**config.mk**
```make
export PLATFORM = ihp-sg13g2
export DESIGN_NAME = restoring_division_sequencer
export DESIGN_NICKNAME = d
export VERILOG_FILES = /design/src/rtl/restoring_division_pkg.sv /design/src/rtl/restoring_division_sequencer.sv
export SDC_FILE = /design/constraint.sdc
export NUM_CORES = 1
export LEC_CHECK = 0
export BUFFER_PORTS_ARGS = -buffer_cell sg13g2_buf_2
export CAP_MARGIN = 20
export CORE_MARGIN = 20
export CORE_UTILIZATION = 35
export DETAILED_ROUTE_END_ITERATION = 8
export SLEW_MARGIN = 30
export SYNTH_ARGS = -nofsm -noshare
export SYNTH_HDL_FRONTEND = slang
export SYNTH_SLANG_ARGS = --single-unit
```
**constraint.sdc**
```tcl
create_clock -name clk -period 0.8 [get_ports clk]
set_input_delay 0.04 -clock clk [delete_from_list [all_inputs] [get_ports clk]]
set_output_delay 0.04 -clock clk [all_outputs]
set_load 0.02 [all_outputs]
```
**src/rtl/restoring_division_pkg.sv**
```systemverilog
// Shared definitions for the restoring-division request sequencer: FSM encoding,
// operand/result widths and the divider watchdog limit.
package restoring_division_pkg;

  localparam int DATA_W = 4;
  localparam int REM_W  = 5;
  localparam int WDOG_W = 4;

  localparam logic [WDOG_W-1:0] WDOG_LIMIT = 4'd15;

  typedef enum logic [1:0] {
    IDLE  = 2'd0,
    ISSUE = 2'd1,
    WAIT  = 2'd2,
    RESP  = 2'd3
  } seq_state_t;

endpackage

```
**src/rtl/restoring_division_sequencer.sv**
```systemverilog
// Request/response sequencer in front of an external restoring divider, with a done
// watchdog. Define DIV_ZERO_BYPASS_EN to answer divide-by-zero requests locally.
module restoring_division_sequencer
  import restoring_division_pkg::*;
(
  input  logic              clk,
  input  logic              rst,
  input  logic              req_valid,
  output logic              req_ready,
  input  logic [DATA_W-1:0] req_dividend,
  input  logic [DATA_W-1:0] req_divisor,
  output logic              div_start,
  output logic [DATA_W-1:0] div_dividend,
  output logic [DATA_W-1:0] div_divisor,
  input  logic              div_done,
  input  logic [DATA_W-1:0] div_quotient,
  input  logic [REM_W-1:0]  div_remainder,
  output logic              rsp_valid,
  input  logic              rsp_ready,
  output logic [DATA_W-1:0] rsp_quotient,
  output logic [REM_W-1:0]  rsp_remainder,
  output logic              rsp_div_by_zero,
  output logic              rsp_timeout
);

  seq_state_t        state, state_next;
  logic [WDOG_W-1:0] wdog;
  logic              accept, capture, expire, bypass_hit;

`ifdef DIV_ZERO_BYPASS_EN
  assign bypass_hit = (req_divisor == '0);
`else
  assign bypass_hit = 1'b0;
`endif

  assign req_ready = (state == IDLE);
  assign div_start = (state == ISSUE);
  assign rsp_valid = (state == RESP);

  always_ff @(posedge clk) begin
    if (rst) state <= IDLE;
    else     state <= state_next;
  end

  // div_done wins over the watchdog on the last permitted WAIT cycle
  always_comb begin
    state_next = state;
    accept     = 1'b0;
    capture    = 1'b0;
    expire     = 1'b0;
    unique case (state)
      IDLE: begin
        if (req_valid) begin
          accept     = 1'b1;
          state_next = bypass_hit ? RESP : ISSUE;
        end
      end
      ISSUE: state_next = WAIT;
      WAIT: begin
        if (div_done) begin
          capture    = 1'b1;
          state_next = RESP;
        end else if (wdog == WDOG_LIMIT - 4'd1) begin
          expire     = 1'b1;
          state_next = RESP;
        end
      end
      RESP: begin
        if (rsp_ready) state_next = IDLE;
      end
    endcase
  end

  always_ff @(posedge clk) begin
    if (rst) begin
      wdog <= '0;
    end else if (state == ISSUE) begin
      wdog <= '0;
    end else if (state == WAIT && !div_done) begin
      wdog <= wdog + 4'd1;
    end
  end

  always_ff @(posedge clk) begin
    if (rst) begin
      div_dividend  <= '0;
      div_divisor   <= '0;
      rsp_quotient  <= '0;
      rsp_remainder <= '0;
      rsp_timeout   <= 1'b0;
    end else begin
      if (accept) begin
        div_dividend <= req_dividend;
        div_divisor  <= req_divisor;
        rsp_timeout  <= 1'b0;
`ifdef DIV_ZERO_BYPASS_EN
        if (bypass_hit) begin
          rsp_quotient  <= '1;
          rsp_remainder <= {1'b0, req_dividend};
        end
`endif
      end
      if (capture) begin
        rsp_quotient  <= div_quotient;
        rsp_remainder <= div_remainder;
      end
      if (expire) begin
        rsp_quotient  <= '0;
        rsp_remainder <= '0;
        rsp_timeout   <= 1'b1;
      end
    end
  end

`ifdef DIV_ZERO_BYPASS_EN
  always_ff @(posedge clk) begin
    if (rst)         rsp_div_by_zero <= 1'b0;
    else if (accept) rsp_div_by_zero <= bypass_hit;
  end
`else
  assign rsp_div_by_zero = 1'b0;
`endif

endmodule

```
-- Yosys cells after proc, flatten, opt, wreduce, memory -nomap -nowiden
Cells that the tools add are included.
- equality and inequality tests: 7
- multiplexer cells: 14
- add/sub/neg operators: 1
- reduce and logical (&&, ||, !) cells: 7
- operator list (cell ; count):
    two-way mux 1 bit ; 9
    two-way mux 2 bit ; 4
    one-hot mux 2 bit (4 select lines) ; 1
    adder 4 x 1 -> 4 bit, second input constant ; 1
    == test 2 bit, second input constant ; 2
    == test 4 bit, second input constant ; 1
    OR reduction 2 bit ; 2
    inequality test 3 bit, second input constant ; 1
    AND reduction 3 bit ; 1
    == test 2 x 1 -> 1 bit, second input constant ; 1
    zero test 2 bit ; 1
    inequality test 2 x 1 -> 1 bit, second input constant ; 1
    inequality test 2 bit, second input constant ; 1
    nonzero test 2 bit ; 1
    logical AND 1 bit ; 1
    zero test 1 bit ; 1
- output and inout port bits: 22
- logic and storage cells: 36
- input bits: 22
- register bits after elaboration: 24

-- Logic depth before layout (Yosys ltp)
- depth in word-level cells: 5
- mapped depth: 5
- depth with buffers taken out: 4

-- Worst setup path before layout
Ideal clock, no wire load.
- path kind: register to register
- start point: register state[1]
- end point: register div_dividend[0]
- arrival time: 0.677 ns
- cell stages (with the launch flop): 6
- required time: 0.674 ns
- setup slack: -0.004 ns
- library setup time: 0.126 ns
- clock period less this slack: 0.804 ns
- path buffers: 1
- cell sequence: dfrbpq_1 -> nor2_2 -> and2_1 -> buf_2 -> nand2_1 -> a21oi_1
- word-level cells in the longest chain between the ends: 2
- ends and longest elaborated chain (element ; line ; source):
    from (decl) ; restoring_division_sequencer.sv:26 ; seq_state_t state, state_next;
    from (signal assigned) ; restoring_division_sequencer.sv:42 ; else state <= state_next;
    zero test 2 bit ; - ;
    named net req_ready ; restoring_division_sequencer.sv:9 ; output logic req_ready,
    two-way mux 1 bit ; restoring_division_sequencer.sv:51 ; unique case (state)
    to (signal assigned) ; restoring_division_sequencer.sv:93 ; div_dividend <= req_dividend;
    to (decl) ; restoring_division_sequencer.sv:13 ; output logic [DATA_W-1:0] div_dividend,
The timed path passes the listed nets, and every way through them passes these cells.
A chain may end at the register's enable or synchronous reset.

-- Worst setup path after layout
- start point: register state[1]
- end point: register rsp_quotient[3]
- word-level cells in the longest chain between the ends: 3
- elaborated cells between the ends (all ways): 4
- those cells by class: 1 x eq/ne; 2 x mux; 1 x reduce/logical
- ends and longest elaborated chain (element ; line ; source):
    == test 2 bit * ; restoring_division_sequencer.sv:51 ;
    two-way mux 1 bit ; restoring_division_sequencer.sv:51 ;
    OR reduction 2 bit (no source line) ; - ;
    to (signal assigned) ; restoring_division_sequencer.sv:104 ; rsp_quotient <= div_quotient;
    to (decl) ; restoring_division_sequencer.sv:20 ; output logic [DATA_W-1:0] rsp_quotient,
Mark *: on every way between the ends. The rest lies on a longest branch, timed or not.

==> results_dict.tcl <==
set metrics [dict create \
    status "complete, but fails checks" \
    violations "negative setup slack" \
    drc_errors 0 \
    fin_skew_ps 1.855 \
    numCtsBuffers 5 \
    nets 217 \
    grt_pass1_wl_um 6415 \
    yosysUniqueCellTypes 25 \
    ant_nets 0 \
    ios 44 \
    rows 19 \
    cts_htree_levels 2 \
    dr.pass1.iters 4 \
    powerDensity_nw_per_um2 904.2 \
    cts.path.max_buffers 2 \
    wl_per_cell_um 20.99 \
    path_cells "nand3b_1 > buf_8 > mux2_1 > and2_1" \
    hp-class "input port to register" \
    fmax_ghz 1.212 \
    pre_cts_slack_ps -50.51 \
    finalSetupViolations 10 \
    netlist.area_leader.share_pct 58.38 \
    endpoint_kind "register" \
    power.total_mw 2.579 \
    ys_warn_count 1 \
    cts_tree "done" \
    fillers 329 \
    final_util_pct 52.70 \
    hold_viol 0 \
    root_buffer "buf_4" \
    worstSkewPairLatency_ps 190 \
    peakVddDrop_uv 9396 \
    design.core.area_sq_um 5412 \
    startpoint_type "register" \
    synth_commonest_cells "24 x dfrbpq_1, 18 x nand2_1, 12 x and2_1" \
    mappedNetlistArea_sq_um 2014 \
    synth_area_leaders "dfrbpq_1 58%, mux2_1 8.1%, nand2_1 6.5%" \
    crit_fanout 8 \
    r2r_setup_slack_ps -30 \
    ys_seq_elements 24 \
    leakagePower_nw 171.8 \
    vias 908 \
    period_share_pct 103.1 \
    dieArea_sq_um 13420 \
    start_util_pct 37.21 \
    drive_gt1_share_pct 35.71 \
    grt_usage_pct 4.445 \
    grt_max_degree 9 \
    syn_avg_cell_area_sq_um 18.65 \
    grt-ovfl-total 0 \
    cp.arrival_ps 900 \
    yosysMostFrequentCell "dfrbpq_1" \
    required_ps 880 \
    n_tap_cell 0 \
    dieWidth_um 115.9 \
    drt-initial-drc-count 30 \
    cts.sinks 24 \
    finalMaxSlewViolations 0 \
    insertedDiodeCount 0 \
    dp_hpwl_um 3324 \
    synthCells 108 \
    worstSetupPathType "register to register" \
    slowest_stage "dfrbpq_2" \
    drv_cap 0 \
    yosysSeqAreaShare_pct 58.38 \
    fin_crit_ps 825.1 \
    portBuffers 42 \
    fanout_violations 0 \
    relSlewSlack_pct 94.30 \
    synth.largest_area_cell "dfrbpq_1" \
    cts.clk_slew.worst_paths_ps 50 \
    worst_pin_slew_ps 142.9 \
    gp_congestion 0.5540 \
    rsz0062_at_grt "yes" \
    synth_ff_type "dfrbpq_1" \
    antenna_found_initial 0 \
    grt_pass1_vias 1014 \
    worst_slack_ps -25.10 \
    routed_wirelength_um 4114 \
    area_growth_pct 41.62 \
    avgViaCountPerCell 4.633 \
    chipHeight_um 115.9 \
    max_stage_delay_ps 220 \
]
## critical path: cells and delay by family, from the launching register on
kind / cells / cell delay, ps
simple gates: 2 / 230
flops: 1 / 220
buf+inv: 1 / 130
mux: 1 / 130
## layout by cell type (no fill, tap or decap), types with 3 or more instances in the layout
| cell type | netlist | routed |
|---|---|---|
| and2_1 | 12 | 10 |
| xnor2_1 | 4 | 4 |
| nand2_2 | 1 | 3 |
| nor2_2 | 2 | 3 |
| tiehi | 1 | 24 |
| dfrbpq_2 | 0 | 4 |
| buf_8 | 0 | 3 |
| nor2_1 | 8 | 7 |
| nand2_1 | 18 | 16 |
| mux2_1 | 9 | 9 |
| buf_4 | 1 | 7 |
| a21oi_1 | 8 | 8 |
| buf_2 | 1 | 44 |
| buf_1 | 2 | 15 |
| dfrbpq_1 | 24 | 20 |
## cell families after synthesis
kind of cell	Yosys count	share of synthesized area, %
buffers and inverters	6	2.432
multiplexers	9	8.108
AO/OA/AOI/OAI	12	5.764
flip-flops	24	58.38
AND/OR/NAND/NOR	51	21.71
XOR/XNOR	4	2.883
other	2	0.7207
## metrics by stage
step | setup TNS, ps | area, sq um | hold slack [ps] | std cells
3_5_place_dp | -467.3 | 2629 | 213.6 | 180
2_1_floorplan | 0 | 2183 | 145.8 | 131
5_1_grt | -1348 | 2852 | 1.793 | 196
3_3_place_gp | -191.2 | 2629 | 211.9 | 180
6_report | -160.2 | 2852 | 17.80 | 196
4_1_cts | -262.6 | 2785 | 3.190 | 192
## path summary, 6_finish.rpt
kind / from / end / cells after the start
worst max-delay path: state[1] / rsp_quotient[3] / 4
worst min-delay path: req_divisor[3] / div_divisor[3] / 3
worst max register to register: state[1] / rsp_quotient[3] / 4
worst min register to register: div_divisor[0] / div_divisor[0] / 2
## power by group
group / total, mW / switching, mW / internal, mW
logic: 0.328 / 0.162 / 0.165
registers: 1.72 / 0.0229 / 1.70
clock network: 0.533 / 0.260 / 0.273
total: 2.58 / 0.445 / 2.13
## metal layers
layer | routed length [um] | vias up | track usage (%)
Metal3 | 1894 | 6 | 7.190
Metal5 | 0 | - | 0
Metal2 | 2178 | 384 | 11.07
Metal4 | 42 | 0 | 0
Metal1 | - | 518 | -
## repair_timing
action                     4_1_cts  5_1_grt
hold buffers                     0        0
resized for setup                6        9
pin swaps                        4        6
setup endpoints to repair       19       22
setup buffers                    4        4
## flip-flops by register name, indices dropped and copies added, names as in the netlist
register / flops
rsp_remainder: 5
div_dividend: 4
div_divisor: 4
rsp_quotient: 4
wdog: 4
state: 2
rsp_timeout: 1
## cell type report
cell class	count	area [sq um]	share of cell area [%]
timing repair buffer	61	586.1	20.55
sequential	24	1183	41.48
clock buffer	8	94.35	3.308
inverter	2	10.89	0.3817
tie	25	181.4	6.361
multi-input combinational	76	796.5	27.93
(Power assumes the default switching activity.)
